### src/rtl/sync_fifo_pkg.sv
// Shared defaults and pointer-width helper for the single-clock byte FIFO.
package sync_fifo_pkg;

    localparam int SYNC_FIFO_DATA_W = 8;
    localparam int SYNC_FIFO_DEPTH  = 16;

    function automatic int calc_aw(input int depth);
        return $clog2(depth);
    endfunction

endpackage

### src/rtl/sync_fifo_ram.sv
// Simple dual-port storage: synchronous write port, registered read port.
// The read register clears on rst so the FIFO output starts at zero; the array itself is never cleared.
module sync_fifo_ram
    import sync_fifo_pkg::*;
#(
    parameter int DATA_W = SYNC_FIFO_DATA_W,
    parameter int DEPTH  = SYNC_FIFO_DEPTH,
    parameter int AW     = calc_aw(SYNC_FIFO_DEPTH)
) (
    input  logic              clk,
    input  logic              rst,
    input  logic              we,
    input  logic [AW-1:0]     waddr,
    input  logic [DATA_W-1:0] wdata,
    input  logic              re,
    input  logic [AW-1:0]     raddr,
    output logic [DATA_W-1:0] rdata
);

    logic [DATA_W-1:0] r_mem [DEPTH];
    logic [DATA_W-1:0] r_rdata;

    always_ff @(posedge clk) begin
        if (we) begin
            r_mem[waddr] <= wdata;
        end
    end

    // Holds its last value whenever no read is accepted.
    always_ff @(posedge clk) begin
        if (rst) begin
            r_rdata <= '0;
        end else if (re) begin
            r_rdata <= r_mem[raddr];
        end
    end

    assign rdata = r_rdata;

endmodule

### src/rtl/sync_fifo_gen.sv
// Single-clock byte FIFO with standard (one-cycle latency) read timing and registered flags.
// Define SYNC_FIFO_STATUS_EN to add data_count, overflow and underflow outputs.
module sync_fifo_gen
    import sync_fifo_pkg::*;
#(
    parameter  int DATA_W = SYNC_FIFO_DATA_W,
    parameter  int DEPTH  = SYNC_FIFO_DEPTH,
    localparam int AW     = calc_aw(DEPTH)
) (
    input  logic              clk,
    input  logic              rst,
    input  logic [DATA_W-1:0] din,
    input  logic              wr_en,
    input  logic              rd_en,
    output logic [DATA_W-1:0] dout,
    output logic              full,
    output logic              empty
`ifdef SYNC_FIFO_STATUS_EN
    ,
    output logic [AW:0]       data_count,
    output logic              overflow,
    output logic              underflow
`endif
);

    localparam logic [AW:0] CNT_FULL = (AW+1)'(DEPTH);

    logic [AW-1:0] r_wptr;
    logic [AW-1:0] r_rptr;
    logic [AW:0]   r_cnt;
    logic          r_full;
    logic          r_empty;

    logic          w_wr_acc;
    logic          w_rd_acc;
    logic [AW:0]   w_cnt_next;

    // Acceptance is qualified by the registered flags, so a full/empty FIFO
    // never lets the opposite-side request sneak through in the same cycle.
    assign w_wr_acc = wr_en & ~r_full;
    assign w_rd_acc = rd_en & ~r_empty;

    always_comb begin
        w_cnt_next = r_cnt;
        case ({w_wr_acc, w_rd_acc})
            2'b10:   w_cnt_next = r_cnt + 1'b1;
            2'b01:   w_cnt_next = r_cnt - 1'b1;
            default: w_cnt_next = r_cnt;
        endcase
    end

    always_ff @(posedge clk) begin
        if (rst) begin
            r_wptr  <= '0;
            r_rptr  <= '0;
            r_cnt   <= '0;
            r_full  <= 1'b0;
            r_empty <= 1'b1;
        end else begin
            if (w_wr_acc) begin
                r_wptr <= r_wptr + 1'b1;
            end
            if (w_rd_acc) begin
                r_rptr <= r_rptr + 1'b1;
            end
            r_cnt   <= w_cnt_next;
            r_full  <= (w_cnt_next == CNT_FULL);
            r_empty <= (w_cnt_next == '0);
        end
    end

    sync_fifo_ram #(
        .DATA_W (DATA_W),
        .DEPTH  (DEPTH),
        .AW     (AW)
    ) u_ram (
        .clk    (clk),
        .rst    (rst),
        .we     (w_wr_acc),
        .waddr  (r_wptr),
        .wdata  (din),
        .re     (w_rd_acc),
        .raddr  (r_rptr),
        .rdata  (dout)
    );

    assign full  = r_full;
    assign empty = r_empty;

`ifdef SYNC_FIFO_STATUS_EN
    logic r_overflow;
    logic r_underflow;

    always_ff @(posedge clk) begin
        if (rst) begin
            r_overflow  <= 1'b0;
            r_underflow <= 1'b0;
        end else begin
            r_overflow  <= wr_en & r_full;
            r_underflow <= rd_en & r_empty;
        end
    end

    assign data_count = r_cnt;
    assign overflow   = r_overflow;
    assign underflow  = r_underflow;
`endif

endmodule

### config.mk
export PLATFORM = asap7
export DESIGN_NAME = sync_fifo_gen
export DESIGN_NICKNAME = d
export VERILOG_FILES = /design/src/rtl/sync_fifo_pkg.sv /design/src/rtl/sync_fifo_ram.sv /design/src/rtl/sync_fifo_gen.sv
export SDC_FILE = /design/constraint.sdc
export NUM_CORES = 1
export LEC_CHECK = 0
export BUFFER_PORTS_ARGS = -buffer_cell BUFx2_ASAP7_75t_R
export CAP_MARGIN = 20
export CORE_AREA = 1 1 18.1 16.6
export CORNER = WC
export DETAILED_ROUTE_END_ITERATION = 10
export DIE_AREA = 0 0 19.1 17.6
export SYNTH_ARGS = -nofsm -noshare
export SYNTH_HDL_FRONTEND = slang
export SYNTH_SLANG_ARGS = --single-unit
### constraint.sdc
# times in ps, capacitances in fF
create_clock -name clk -period 1213 [get_ports clk]
set_input_delay 181.95 -clock clk [delete_from_list [all_inputs] [get_ports clk]]
set_output_delay 181.95 -clock clk [all_outputs]
set_load 3 [all_outputs]
### asap7_excerpts/config.mk
# Excerpt of asap7/config.mk
# A value set with ?= is a default, which the design's own settings replace.
export DONT_USE_CELLS          = *x1p*_ASAP7* *xp*_ASAP7*
export DONT_USE_CELLS          += SDF* ICG*
export MIN_ROUTING_LAYER       ?= M2
export MIN_CLK_ROUTING_LAYER   ?= M4
export MAX_ROUTING_LAYER       ?= M7
### asap7_excerpts/tech.lef
# Excerpt of asap7/lef/asap7_tech_1x_201209.lef
LAYER M2
  TYPE ROUTING ;
  DIRECTION HORIZONTAL ;
  WIDTH 0.018 ;
  PITCH 0.045 0.036 ;
END M2
LAYER M3
  TYPE ROUTING ;
  DIRECTION VERTICAL ;
  PITCH 0.036 ;
  WIDTH 0.018 ;
END M3
LAYER M4
  TYPE ROUTING ;
  DIRECTION HORIZONTAL ;
  PITCH 0.048 ;
  WIDTH 0.024 ;
END M4
LAYER M5
  TYPE ROUTING ;
  DIRECTION VERTICAL ;
  PITCH 0.048 ;
  WIDTH 0.024 ;
END M5
LAYER M6
  TYPE ROUTING ;
  DIRECTION HORIZONTAL ;
  PITCH 0.064 ;
  WIDTH 0.032 ;
END M6
LAYER M7
  TYPE ROUTING ;
  DIRECTION VERTICAL ;
  PITCH 0.064 ;
  WIDTH 0.032 ;
  TYPE ROUTING ;
  DIRECTION VERTICAL ;
END M7
# Excerpt of asap7/lef/asap7sc7p5t_28_R_1x_220121a.lef
SITE asap7sc7p5t
  CLASS CORE ;
  SIZE 0.054 BY 0.270 ;
END asap7sc7p5t
### asap7_excerpts/setRC.tcl
# Excerpt of asap7/setRC.tcl
# Resistance in kohm and capacitance in fF, per um of wire. Final timing uses extracted values instead.
set_layer_rc -layer M2 -resistance 4.62311E-02 -capacitance 1.84542E-01
set_layer_rc -layer M3 -resistance 3.63251E-02 -capacitance 1.53955E-01
set_layer_rc -layer M4 -resistance 2.03083E-02 -capacitance 1.89434E-01
set_layer_rc -layer M5 -resistance 1.93005E-02 -capacitance 1.71593E-01
set_layer_rc -layer M6 -resistance 1.18619E-02 -capacitance 1.76146E-01
set_layer_rc -layer M7 -resistance 1.25311E-02 -capacitance 1.47030E-01
set_wire_rc -signal -resistance 3.23151E-02 -capacitance 1.73323E-01
set_wire_rc -clock -resistance 5.13971E-02 -capacitance 1.44549E-01
### asap7_excerpts/cells.lib
/* Parts of the Liberty data used for synthesis and timing (excerpt, values as in the source).
   Cells: for some kinds of gate, the type with the most total area after synthesis of the first
   run. Some cells of the worst setup path after synthesis of the first run are included. Delay
   tables are given for some arcs of that path. Where several tables fit an arc's edges, the slowest
   sets its delay; tables that set no delay on this path are left out. The other tables are samples,
   cut to their first index points. Units and nominal conditions, the same in each file, are given
   once. Other cells, attributes and tables are omitted. */
/* asap7/lib/NLDM/asap7sc7p5t_OA_RVT_SS_nldm_211120.lib.gz */
library (asap7sc7p5t_OA_RVT_SS_nldm_211120) {
  delay_model : table_lookup;
  capacitive_load_unit (1,ff);
  leakage_power_unit : "1pW";
  time_unit : "1ps";
  voltage_unit : "1V";
  nom_temperature : 100;
  nom_voltage : 0.63;
  operating_conditions (PVT_0P63V_100C) {
    process : 1;
    temperature : 100;
    voltage : 0.63;
  }
  lu_table_template (delay_template_7x7_x1) {
    variable_1 : input_net_transition;
    variable_2 : total_output_net_capacitance;
  }
  cell (OA21x2_ASAP7_75t_R) {
    area : 0.10206;
    leakage_power () {
      value : 2495.68;
    }
    pin (Y) {
      direction : output;
      function : "(A1 * B) + (A2 * B)";
      timing () {
        related_pin : "B";
        timing_sense : positive_unate;
        timing_type : combinational;
        when : "(A1 * !A2)";
        cell_rise (delay_template_7x7_x1) {
          index_1 ("5, 10, 20, 40, 80, 160, 320");
          index_2 ("1.44, 2.88, 5.76, 11.52, 23.04, 46.08, 92.16");
          values ( \
            "31.3748, 37.1879, 47.3201, 66.2706, 103.404, 177.302, 324.842", \
            "32.7354, 38.5181, 48.6489, 67.6206, 104.745, 178.646, 326.18", \
            "35.238, 41.0318, 51.1656, 70.1338, 107.277, 181.18, 328.713", \
            "40.1875, 45.9779, 56.11, 75.0625, 112.223, 186.125, 333.661", \
            "48.4416, 54.4008, 64.7197, 83.7389, 120.904, 194.813, 342.381", \
            "60.4605, 66.692, 77.1917, 96.3661, 133.995, 207.638, 355.171", \
            "77.876, 84.6309, 95.6108, 115.022, 152.373, 226.569, 374.313" \
          );
        }
      }
    }
    pin (A1) {
      direction : input;
      capacitance : 0.513005;
    }
    pin (A2) {
      direction : input;
      capacitance : 0.542924;
    }
    pin (B) {
      direction : input;
      capacitance : 0.531608;
    }
  }
}
/* asap7/lib/NLDM/asap7sc7p5t_SEQ_RVT_SS_nldm_220123.lib */
library (asap7sc7p5t_SEQ_RVT_SS_nldm_220123) {
  power_lut_template (passive_power_template_7x1) {
    variable_1 : input_transition_time;
  }
  cell (DFFHQNx1_ASAP7_75t_R) {
    area : 0.2916;
    leakage_power () {
      value : 3148.24;
    }
    pin (QN) {
      direction : output;
      function : "IQN";
    }
    pin (CLK) {
      direction : input;
      capacitance : 0.446638;
      internal_power () {
        when : "(!D * !QN)";
        fall_power (passive_power_template_7x1) {
          index_1 ("5, 10, 20");
          values ( \
            "0.451302, 0.449199, 0.445102" \
          );
        }
      }
    }
    pin (D) {
      direction : input;
      capacitance : 0.524726;
    }
    ff (IQN,IQNN) {
      clocked_on : "CLK";
      next_state : "!D";
    }
  }
}
/* asap7/lib/NLDM/asap7sc7p5t_SIMPLE_RVT_SS_nldm_211120.lib.gz */
library (asap7sc7p5t_SIMPLE_RVT_SS_nldm_211120) {
  lu_table_template (delay_template_7x7_x1) {
    variable_1 : input_net_transition;
    variable_2 : total_output_net_capacitance;
  }
  power_lut_template (power_template_7x7_x1) {
    variable_1 : input_transition_time;
    variable_2 : total_output_net_capacitance;
  }
  cell (AND4x1_ASAP7_75t_R) {
    area : 0.10206;
    pin (Y) {
      direction : output;
      function : "(A * B * C * D)";
      timing () {
        related_pin : "D";
        timing_sense : positive_unate;
        timing_type : combinational;
        cell_rise (delay_template_7x7_x1) {
          index_1 ("5, 10, 20, 40, 80, 160, 320");
          index_2 ("0.72, 1.44, 2.88, 5.76, 11.52, 23.04, 46.08");
          values ( \
            "43.3914, 49.9069, 60.9127, 80.4772, 117.769, 191.556, 338.79", \
            "44.5257, 51.027, 62.0362, 81.602, 118.901, 192.684, 339.922", \
            "46.4281, 52.9465, 63.9305, 83.499, 120.806, 194.587, 341.828", \
            "49.7909, 56.275, 67.2258, 86.797, 124.097, 197.876, 345.118", \
            "55.1889, 61.8948, 73.0476, 92.7274, 130.075, 203.869, 351.122", \
            "63.6365, 70.4757, 81.997, 101.987, 139.692, 213.554, 360.796", \
            "76.2122, 83.6439, 95.6035, 116.203, 154.206, 228.543, 376.109" \
          );
        }
      }
    }
    pin (A) {
      direction : input;
      capacitance : 0.553061;
    }
    pin (B) {
      direction : input;
      capacitance : 0.510941;
    }
    pin (C) {
      direction : input;
      capacitance : 0.507309;
    }
    pin (D) {
      direction : input;
      capacitance : 0.526481;
    }
  }
  cell (FAx1_ASAP7_75t_R) {
    area : 0.20412;
    pin (CON) {
      direction : output;
      function : "(!A * !B) + (!A * !CI) + (!B * !CI)";
      timing () {
        related_pin : "CI";
        timing_sense : negative_unate;
        timing_type : combinational;
        when : "(A * !B)";
        cell_fall (delay_template_7x7_x1) {
          index_1 ("5, 10, 20, 40, 80, 160, 320");
          index_2 ("0.72, 1.44, 2.88, 5.76, 11.52, 23.04, 46.08");
          values ( \
            "19.9923, 26.496, 39.2845, 64.6904, 115.389, 216.713, 419.268", \
            "21.6189, 28.1491, 41.0496, 66.4891, 117.19, 218.527, 421.116", \
            "24.8813, 31.3667, 44.2687, 69.6948, 120.448, 221.717, 424.262", \
            "31.6799, 38.2585, 50.8605, 76.6521, 127.26, 228.32, 430.818", \
            "41.8858, 50.4605, 65.0699, 90.5809, 140.909, 242.211, 444.273", \
            "55.2905, 67.4817, 86.9333, 118.223, 169.359, 269.178, 472.387", \
            "73.302, 89.2543, 116.497, 158.788, 222.967, 325.665, 527.558" \
          );
        }
      }
    }
    pin (SN) {
      direction : output;
      function : "(A * B * !CI) + (A * !B * CI) + (!A * B * CI) + (!A * !B * !CI)";
    }
    pin (A) {
      direction : input;
      capacitance : 1.68142;
    }
    pin (B) {
      direction : input;
      capacitance : 1.83977;
    }
    pin (CI) {
      direction : input;
      capacitance : 1.3961;
    }
  }
  cell (NAND2x1_ASAP7_75t_R) {
    area : 0.08748;
    leakage_power () {
      value : 1019.9;
    }
    pin (Y) {
      direction : output;
      function : "(!A) + (!B)";
      internal_power () {
        related_pin : "B";
        rise_power (power_template_7x7_x1) {
          index_1 ("5, 10, 20");
          index_2 ("0.72, 1.44, 2.88");
          values ( \
            "0.154834, 0.159677, 0.1632", \
            "0.148475, 0.154539, 0.158739", \
            "0.143537, 0.146808, 0.152931" \
          );
        }
      }
    }
    pin (A) {
      direction : input;
      capacitance : 0.924899;
    }
    pin (B) {
      direction : input;
      capacitance : 0.924444;
    }
  }
}
### Word level (Yosys, flattened, before mapping)

Memory sizes are Yosys's and may differ from the RTL's. A register that Yosys moved wholly into a read port is not among the register bits.
Index checks and enable logic that the tools add are counted.

| storage, ports and cells | value |
|---|---|
| register bits after elaboration | 15 |
| RAM bits | 128 |
| input port bits | 12 |
| output and inout port bits | 10 |
| word-level logic and storage cells | 21 |
| memories kept | 1 |

Memory list:

| memory | words | width | read ports | clocked after Yosys merged registers in | wr ports | line | source |
|---|---|---|---|---|---|---|---|
| u_ram.r_mem | 16 | 8 | 1 | 1 | 1 | sync_fifo_ram.sv:20 | `logic [DATA_W-1:0] r_mem [DEPTH];` |

| operators by class | value |
|---|---|
| add/sub/neg operators | 4 |
| eq/ne operators | 3 |
| multiplexer cells | 3 |
| bitwise logic cells | 4 |
| reduce and logical (&&, ||, !) cells | 1 |

Operators with widths:

| operator | number |
|---|---|
| 5-bit case mux with 2 select lines | 1 |
| 4-bit by 1-bit adder with 4-bit output, second input constant | 2 |
| 5-bit by 1-bit adder with 5-bit output, second input constant | 1 |
| 5-bit == test, second input constant | 1 |
| 5-bit logical NOT | 1 |
| 5-bit by 1-bit subtractor with 5-bit output, second input constant | 1 |
| 1-bit AND | 2 |
| 2-bit by 1-bit == test with 1-bit output, second input constant | 1 |
| 2-bit == test, second input constant | 1 |
| 1-bit 2-to-1 mux | 2 |
| 1-bit NOT | 2 |

### Longest topological paths before layout

Gate-level depths: netlist of the first run.

| logic depth | value |
|---|---|
| depth in word-level cells | 5 |
| gate-level depth with buffers | 8 |
| gate-level depth less buffers | 8 |

### Modules after synthesis

From an unflattened synthesis of the first run, not the netlist that was laid out.

| second synthesis, totals | value |
|---|---|
| cell total of the unflattened synthesis | 797 |
| area, all modules | 103.635 sq um |

By module, submodules not included:

| module | instances | cells each | area an instance (sq um) | seq. area each (sq um) |
|---|---|---|---|---|
| sync_fifo_ram | 1 | 711 | 92.131 | 39.658 |
| sync_fifo_gen | 1 | 86 | 11.504 | 4.374 |

### Worst setup path before layout of the first run

OpenSTA, ideal clock, no wires.

| timing | value |
|---|---|
| path kind | input-to-reg |
| start | input port wr_en |
| end | register r_full (netlist: full) |
| library setup time | 30.0 ps |
| arrival time | 511.4 ps |
| data required time | 1183.0 ps |
| setup slack | 671.6 ps |
| cell stages on the path | 8 |
| path buffers | 0 |
| path through | NAND2x2 > AND2x2 > FAx1 > INVx1 > AND5x1 > OR4x1 > OA21x2 > AND4x1 |

| between the ends | value |
|---|---|
| longest elaborated chain between the ends | 4 |
| elaborated cells between the ends (all ways) | 5 |
| those cells by class | 3 x eq/ne; 1 x mux; 1 x bitwise |

Ends and longest elaborated chain:

| item | line | source |
|---|---|---|
| start: declaration | sync_fifo_gen.sv:13 | `input logic wr_en,` |
| 1-bit AND * | sync_fifo_gen.sv:40 | `assign w_wr_acc = wr_en & ~r_full;` |
| 2-bit by 1-bit == test with 1-bit output / 2-bit == test (equally long branches) | sync_fifo_gen.sv:45 | `case ({w_wr_acc, w_rd_acc})` |
| 5-bit case mux with 2 select lines * | sync_fifo_gen.sv:45 |  |
| 5-bit == test * | sync_fifo_gen.sv:67 | `r_full <= (w_cnt_next == CNT_FULL);` |
| end signal: assignment | sync_fifo_gen.sv:67 |  |
| end: declaration | sync_fifo_gen.sv:31 | `logic r_full;` |

Mark *: on every way between the ends. The rest lies on a longest branch, timed or not.
A chain may end at the register's enable or synchronous reset.

### Cells and area after synthesis of the first run, for the excerpt's cell types

Instances and area:

| cell type | number | area (sq um) |
|---|---|---|
| DFFHQNx1 | 151 | 44.032 |
| NAND2x1 | 120 | 10.498 |
| OA21x2 | 80 | 8.165 |
| AND4x1 | 6 | 0.612 |
| FAx1 | 1 | 0.204 |
| types not in the excerpt (27) | 429 | 40.503 |
| total | 787 | 104.014 |

### Cell delays on the worst setup path before layout of the first run

OpenSTA, ideal clock, no wires.

| launch | value |
|---|---|
| path kind | input-to-reg |
| input arrival | 182.0 ps |

Arcs:

| cell type | timing arc | edges | input slew (ps) | fanout | output load (fF) | cell delay (ps) |
|---|---|---|---|---|---|---|
| NAND2x2 | B -> Y | fall -> rise | 0.0 | 9 | 5.56 | 24.6 |
| AND2x2 | B -> Y | rise -> rise | 62.5 | 3 | 2.76 | 49.6 |
| FAx1 | CI -> CON | rise -> fall | 28.8 | 6 | 3.75 | 54.9 |
| INVx1 | A -> Y | fall -> rise | 90.1 | 1 | 0.43 | 23.9 |
| AND5x1 | D -> Y | rise -> rise | 29.9 | 1 | 0.52 | 61.7 |
| OR4x1 | D -> Y | rise -> rise | 24.1 | 2 | 1.49 | 33.2 |
| OA21x2 | B -> Y | rise -> rise | 26.7 | 2 | 1.47 | 37.0 |
| AND4x1 | D -> Y | rise -> rise | 19.5 | 1 | 0.52 | 44.6 |

| at the end point | value |
|---|---|
| arrival time | 511.4 ps |
| data required time | 1183.0 ps |
| setup slack | 671.6 ps |

==> out/results.ini, run 1 <==
[outcome]
status = finished clean

[clocking]
cts_setup_buffers = 0
path_clk_slew_ps = 23
cts_buffer_depth = 2
cts_tree = built
cts-resized-gates = 0
clock_latency_ps = 124
cts_buffers = 17
cts_hold_buf = 0
clock-root-buffer = BUFx4
cts_sinks = 151
h-tree-depth = 4

[sta]
worst_pin_slew_ps = 241
max_freq_mhz = 1690
setup_ws_ps = 620
min_period_ps = 593
fin_crit_sh_pct = 48.9
hold_viol_final = 0
finalMaxSlewViolations = 0
tns_ps = 0
skew_ps = 8.32
setup-violations-final = 0
relSlewSlack_pct = 24.6
rsz0062_at_grt = no

[critical_path]
crit_slowest_cell = DFFHQNx3
cp-startpoint = r_rptr[0]$_SDFFE_PP0P_
critical_path_required_ps = 1326
cp_cell_sequence = BUFx5 -> NAND2x1 -> OA211x2 -> OR3x1 -> AO221x1 -> OA211x2
crit_fanout = 66
crit_type = register to register
cp-start-kind = register
rr_startpoint = r_rptr[0]$_SDFFE_PP0P_
endpoint_kind = register
path_common_cell = OA211x2
cp.arrival_ps = 705
crit_path_max_incr_delay_ps = 159

[global_routing]
grt_usage_pct = 7.29
grt_pass1_wl_um = 3000
grt_max_degree = 67
grt_pass1_vias = 5571
overflow = 0

[detailed_routing]
wl_m4_um = 154
wl_m2_um = 951
wl_um = 1970
drc = 0
first_pass_iters = 3
postRouteAntennaNets = 0
wl_per_cell_um = 2.22
m3_length_um = 843
viasPerCell = 7.29
first_iter_violations = 168
via_count = 6466

[finish]
final_area_um2 = 108
fin_cells = 887
fillers = 1304
area_delta_synth_final_pct = 3.62
fin_nets = 773
final_common_cell = DFFHQNx1
drive_gt1_share_pct = 30.8
n_antenna_cell = 0
final_cell_mix = DFFHQNx1, NAND2x1, AO21x1

[place]
detailedPlacementHpwl_um = 1220
place_inst = 855
port-buffer-count = 21
dp_worst_setup_slack_ps = 603
placed_cell_area_um2 = 102
gp_congestion = 0.553

[synth]
syn_inst = 787
synth_ff_type = DFFHQNx1
synth_cell_type_count = 32
ys_warn_count = 1
syn-num-nets = 800
synthArstFlopShare_pct = 0
yosys.area.top_type = DFFHQNx1
synth_area_leaders = DFFHQNx1, NAND2x1, OA21x2
synth_seq_area_share_pct = 42.3
synth_top_area_share_pct = 42.3
avgSynthCellArea_um2 = 0.132
syn_area_um2 = 104
ys_ff_latch = 151

[power_and_ir_drop]
powerDensity_mw_per_mm2 = 3090
power_mw = 0.333
ir_drop_uv = 987
leakage_nw = 1340

[hold_path]
min_from = rst
min_path_type = input port to register

[floorplan]
dieArea_um2 = 336
coreArea_um2 = 263
rows = 57
die_y_um = 17.6
dieWidth_um = 19.1
io_pins = 22
initial_utilization_pct = 39.6

[flow_run]
maxCapViolCount = 0

[path summary, 6_finish.rpt]
path	end	slack [ps]	depth (start not counted)
min	r_cnt[2]$_SDFF_PP0_	87	2
max	u_ram.rdata[7]$_SDFFE_PP0P_	620	6
min reg2reg	u_ram.r_mem[9][1]$_DFFE_PP_	97	2
max reg2reg	u_ram.rdata[7]$_SDFFE_PP0P_	620	6
[layout make-up]
class / instances / area, µm² / area share (%)
inverter: 57 / 2.51 / 2.33
clock buffer: 28 / 5.21 / 4.83
sequential: 151 / 44.1 / 40.9
clock inverter: 4 / 0.292 / 0.271
multi-input combinational: 509 / 50.6 / 46.9
timing repair buffer: 24 / 1.79 / 1.66
tap: 114 / 3.32 / 3.08
[power by group]
| group | switching [mW] | total (mW) | internal (mW) |
|---|---|---|---|
| combinational | 0.0278 | 0.0654 | 0.0369 |
| clock | 0.0437 | 0.113 | 0.0692 |
| sequential | 0.0113 | 0.155 | 0.143 |
| total | 0.0828 | 0.333 | 0.249 |
[stage by stage]
stage                     hold slack (ps)  util, %
after detailed placement             95.7     38.9
after global routing                 78.9     41.0
after CTS                            82.1     41.0
after floorplan                      94.0        -
final                                86.8     41.0
after global placement               95.8     38.9
[critical path, delay by kind of cell, from the launching register on]
kind / cells / cell delay [ps]
flip-flops: 1 / 159
buffers and inverters: 1 / 117
AND/OR/NAND/NOR: 2 / 81
AO/OA/AOI/OAI: 3 / 172
[Yosys cell counts (2+ instances only)]
cell        n
INVx1      57
BUFx3      18
AND4x1      6
AND3x1      9
BUFx6f     10
OA211x2    42
BUFx12f     4
OR3x1      22
AO221x1     8
XOR2x2      2
AOI221x1   16
NAND2x1   120
DFFHQNx1  151
OA21x2     80
XNOR2x2     6
NOR2x1     56
BUFx2      37
AND2x2     47
AO21x1     83
[registers in the layout, summed over array words and instances (netlist names)]
register     flops
full             1
r_wptr           4
u_ram.r_mem    128
r_rptr           4
empty            1
u_ram.rdata      8
r_cnt            5
[logic make-up after synthesis]
| family | Yosys count | share of synthesized area, % |
|---|---|---|
| adders and majority gates | 1 | 0.196 |
| DFF | 151 | 42.3 |
| xor gates and xnor gates | 8 | 1.23 |
| buffers and inverters | 127 | 9.03 |
| AOI/OAI and AO/OA | 234 | 24.6 |
| and+or+nand+nor | 266 | 22.7 |
[routing by layer]
metal	vias to the layer above	GRT usage (%)	share of wire (%)
M6	0	0	0
M4	23	2.63	7.8
M3	232	12.8	43
M1	2570	-	-
M7	-	0	0
M2	3641	18.9	48
M5	0	1.45	1.1
Note: power is estimated with default switching activity, not from simulation.
==> run 2: changes to the inputs <==
==> constraint.sdc (replaced) <==
# times in ps, capacitances in fF
create_clock -name clk -period 520 [get_ports clk]
set_input_delay 78 -clock clk [delete_from_list [all_inputs] [get_ports clk]]
set_output_delay 78 -clock clk [all_outputs]
set_load 3 [all_outputs]
==> out/results.ini, run 2 (synthesized netlist as in run 1, its figures left out) <==
[outcome]
status = finished clean

[power_and_ir_drop]
power_mw = 0.794
powerDensity_mw_per_mm2 = 7200
clock_power_share_pct = 35.0
p_switching_mw = 0.207
p_int_mw = 0.586
swShare_pct = 26.1
power_frac_comb_pct = 19.9
leakage_nw = 1400
p_seq_share_pct = 45.1
ir_drop_uv = 2160

[global_routing]
overflow = 0
grt_max_degree = 53
grt_pass1_vias = 5689
grt_pass1_wl_um = 3130
grt_usage_pct = 7.62

[clocking]
cts_tree = built
h-tree-depth = 4
cts_buffer_depth = 2
cts-resized-gates = 0
cts_sinks = 151
cts_buffers = 17
clock_latency_ps = 127
cts_setup_buffers = 0
clock-root-buffer = BUFx4
path_clk_slew_ps = 24

[sta]
setup_ws_ps = 45.1
min_period_ps = 475
tns_ps = 0
rsz0062_at_grt = no
finalMaxSlewViolations = 0
setup-violations-final = 0
worst_pin_slew_ps = 244
skew_ps = 9.99
hold_ws_ps = 20.6
fin_crit_sh_pct = 91.3
hold_viol_final = 0
max_freq_mhz = 2110
relSlewSlack_pct = 23.8

[detailed_routing]
viasPerCell = 7.16
via_count = 6542
first_iter_violations = 222
first_pass_iters = 4
postRouteAntennaNets = 0
wl_per_cell_um = 2.23
drc = 0
wl_um = 2040

[place]
placed_cell_area_um2 = 104
place_inst = 880
port-buffer-count = 21
gp_congestion = 0.590
dp_worst_setup_slack_ps = 35.5
detailedPlacementHpwl_um = 1340

[finish]
fillers = 1251
fin_cells = 914
final_area_um2 = 110
final_cell_mix = DFFHQNx1, NAND2x1, AO21x1
fin_util_pct = 42.0
fin_nets = 800
n_antenna_cell = 0
regMostFlops = u_ram.r_mem
final_common_cell = DFFHQNx1
largest_register_ffs = 128
drive_gt1_share_pct = 33.1
area_delta_synth_final_pct = 6.13

[critical_path]
cp-start-kind = register
crit_fanout = 4
endpoint_kind = register
critical_path_required_ps = 619
cp.arrival_ps = 574
crit_type = register to register

[floorplan]
initial_utilization_pct = 39.6
rows = 57
die_y_um = 17.6
coreArea_um2 = 263
io_pins = 22
dieArea_um2 = 336
dieWidth_um = 19.1

[flow_run]
maxCapViolCount = 0

[hold_path]
min_path_type = input port to register

run 2: cell types whose count changed in the layout (fill, tap and decap cells not counted), moves of 2 or more:
cell,previous run,this run
INVx3,4,2
BUFx2,27,47
INVx5,0,3
INVx6,0,3
BUFx4f,4,0
BUFx3,0,6
run 2: final timing paths:
check / to / depth (start not counted) / slack [ps] / from
worst max-delay path: full$_SDFF_PP0_ / 8 / 45 / empty$_SDFF_PP1_
worst min-delay path: u_ram.r_mem[14][6]$_DFFE_PP_ / 2 / 21 / din[6]
worst max register to register: full$_SDFF_PP0_ / 8 / 45 / empty$_SDFF_PP1_
worst min register to register: u_ram.r_mem[9][5]$_DFFE_PP_ / 2 / 96 / u_ram.r_mem[9][5]$_DFFE_PP_
run 2: critical path, stage by stage (launching register included):
cell	delay (ps)
DFFHQNx1	90
AND2x2	44
AND2x2	38
FAx1	61
BUFx2	54
AND4x1	44
OR4x1	33
OA21x2	39
AND4x1	46
run 2: what timing repair did:
item,4_1_cts,5_1_grt
hold buffers,1,1
endpoints found under the hold margin,3,2
endpoints found under the setup margin,0,0
run 2: final cells by class:
type,count,area (µm²),share of cell area (%)
multi-input combinational,509,50.6,45.8
tap,114,3.32,3.01
clock inverter,9,1.12,1.02
timing repair buffer,51,3.88,3.51
sequential,151,44.1,39.9
clock buffer,23,4.90,4.44
inverter,57,2.51,2.27
run 2: metal layers:
| metal | track usage (%) | wire, µm |
|---|---|---|
| M3 | 13.0 | 863 |
| M5 | 1.53 | 24 |
| M7 | 0 | 0 |
| M2 | 20.5 | 1010 |
| M4 | 2.41 | 138 |
| M6 | 0 | 0 |
run 2: power by group through the flow:
stage | Sequential [mW] | Clock, mW | Combinational, mW
after detailed placement | 0.367 | 0 | 0.158
final | 0.358 | 0.278 | 0.158
after global routing | 0.360 | 0.291 | 0.166
after floorplan | 0.364 | 0 | 0.152
after CTS | 0.358 | 0.281 | 0.159
after global placement | 0.367 | 0 | 0.158
==> run 3: changes to the inputs <==
--- a/config.mk
+++ b/config.mk
@@ -7,10 +7,12 @@
 export LEC_CHECK = 0
 export BUFFER_PORTS_ARGS = -buffer_cell BUFx2_ASAP7_75t_R
 export CAP_MARGIN = 20
-export CORE_AREA = 1 1 18.1 16.6
+export CORE_AREA = 1 1 16.4 15
 export CORNER = WC
 export DETAILED_ROUTE_END_ITERATION = 10
-export DIE_AREA = 0 0 19.1 17.6
+export DIE_AREA = 0 0 17.4 16
+export GPL_TIMING_DRIVEN = 1
+export PLACE_DENSITY = 0.7
 export SYNTH_ARGS = -nofsm -noshare
 export SYNTH_HDL_FRONTEND = slang
 export SYNTH_SLANG_ARGS = --single-unit
==> out/results.ini, run 3 (synthesized netlist as in run 1, its figures left out) <==
[outcome]
status = finished clean

[detailed_routing]
first_iter_violations = 169
postRouteAntennaNets = 0
via_count = 6668
m3_length_um = 921
drc = 0
wl_m4_um = 209
wl_per_cell_um = 2.25
wl_um = 2020
viasPerCell = 7.41
wl_m2_um = 869
top_layer = M5
first_pass_iters = 4

[sta]
skew_ps = 13.4
finalMaxSlewViolations = 0
fin_crit_sh_pct = 91.4
hold_ws_ps = 16.2
relSlewSlack_pct = 26.4
setup-violations-final = 0
hold_viol_final = 0
worst_pin_slew_ps = 236
rsz0062_at_grt = no
max_freq_mhz = 2100
min_period_ps = 475
tns_ps = 0

[place]
place_inst = 865
detailedPlacementHpwl_um = 1380
gp_congestion = 0.563
port-buffer-count = 21

[power_and_ir_drop]
p_switching_mw = 0.220
swShare_pct = 26.3
power_frac_comb_pct = 19.0
ir_drop_uv = 2940
p_int_mw = 0.615
clock_power_share_pct = 37.9
leakage_nw = 1420
powerDensity_mw_per_mm2 = 7440
p_seq_share_pct = 43.1

[clocking]
cts_buffers = 17
path_clk_slew_ps = 27
cts_buffer_depth = 2
clock_latency_ps = 131
h-tree-depth = 4
cts_sinks = 151
clock-root-buffer = BUFx4
cts_tree = built
cts-resized-gates = 0

[global_routing]
grt_pass1_wl_um = 3190
overflow = 0
grt_usage_pct = 8.97
grt_max_degree = 43
grt_pass1_vias = 6077

[finish]
largest_register_ffs = 128
area_delta_synth_final_pct = 7.95
n_antenna_cell = 0
final_common_cell = DFFHQNx1
final_cell_mix = DFFHQNx1, NAND2x1, AO21x1
fin_nets = 798
regMostFlops = u_ram.r_mem
drive_gt1_share_pct = 33.0
fin_cells = 900
fillers = 964

[critical_path]
critical_path_required_ps = 628
crit_slowest_cell = DFFHQNx1
critPathBufInv = 1
endpoint_kind = register
cp-start-kind = register
cp_cell_sequence = AND2x2 -> AND2x2 -> FAx1 -> BUFx2 -> AND4x1 -> OR4x1 -> OA21x2 -> AND4x1
cpLargestDelayFamily = simple AND/OR/NAND/NOR gates
crit_path_max_incr_delay_ps = 93
crit_type = register to register
crit_fanout = 4
cp.arrival_ps = 583

[flow_run]
maxCapViolCount = 0

[floorplan]
dieArea_um2 = 278
initial_utilization_pct = 49.3
rows = 51
coreArea_um2 = 211
dieWidth_um = 17.4
die_y_um = 16
io_pins = 22

[hold_path]
min_path_type = input port to register

-- run 3: cell count changes in the layout (fill, tap and decap cells not counted), sizes merged --
cell     previous run  this run
CKINVDC             1         8
INV                65        59
BUF                74        71
-- run 3: final timing paths --
| check | startpoint | to | slack (ps) | cells after the start |
|---|---|---|---|---|
| min | din[6] | u_ram.r_mem[13][6]$_DFFE_PP_ | 16 | 2 |
| max | empty$_SDFF_PP1_ | full$_SDFF_PP0_ | 45 | 8 |
| max reg2reg | empty$_SDFF_PP1_ | full$_SDFF_PP0_ | 45 | 8 |
| min reg2reg | u_ram.r_mem[13][6]$_DFFE_PP_ | u_ram.r_mem[13][6]$_DFFE_PP_ | 97 | 2 |
-- run 3: stage by stage --
stage / power [mW] / instance area, µm² / util [%] / setup slack [ps]
after detailed placement: 0.526 / 104 / 49.1 / 36.3
after global placement: 0.524 / 104 / 49.1 / 43.3
after floorplan: 0.516 / 104 / - / 29.2
final: 0.836 / 112 / 53.2 / 44.7
after CTS: 0.836 / 112 / 53.1 / 45.6
after global routing: 0.855 / 112 / 53.2 / 30.8
-- run 3: timing repair --
item                      4_1_cts  5_1_grt
hold buffers                    2        1
hold endpoints to repair        3        1
setup buffers                   0        0
-- run 3: cell type report --
| type | count | area, µm² | area share [%] |
|---|---|---|---|
| multi-input combinational | 509 | 50.6 | 45.1 |
| clock inverter | 10 | 2.80 | 2.49 |
| clock buffer | 22 | 5.55 | 4.95 |
| sequential | 151 | 44.1 | 39.2 |
| tap | 102 | 2.97 | 2.65 |
| timing repair buffer | 49 | 3.79 | 3.38 |
| inverter | 57 | 2.51 | 2.23 |
-- run 3: metal layers --
| layer | global-route usage [%] | vias up |
|---|---|---|
| M7 | 0 | - |
| M6 | 0 | 0 |
| M5 | 1.31 | 0 |
| M4 | 2.64 | 28 |
| M3 | 16.3 | 377 |
| M2 | 23.7 | 3643 |
| M1 | - | 2620 |
-- run 3: power by group through the flow --
stage	registers [mW]	clock network, mW	logic, mW
finish	0.360	0.317	0.159
global route	0.362	0.327	0.167
CTS	0.360	0.318	0.158
detailed placement	0.369	0	0.157
global placement	0.369	0	0.155
floorplan	0.364	0	0.152
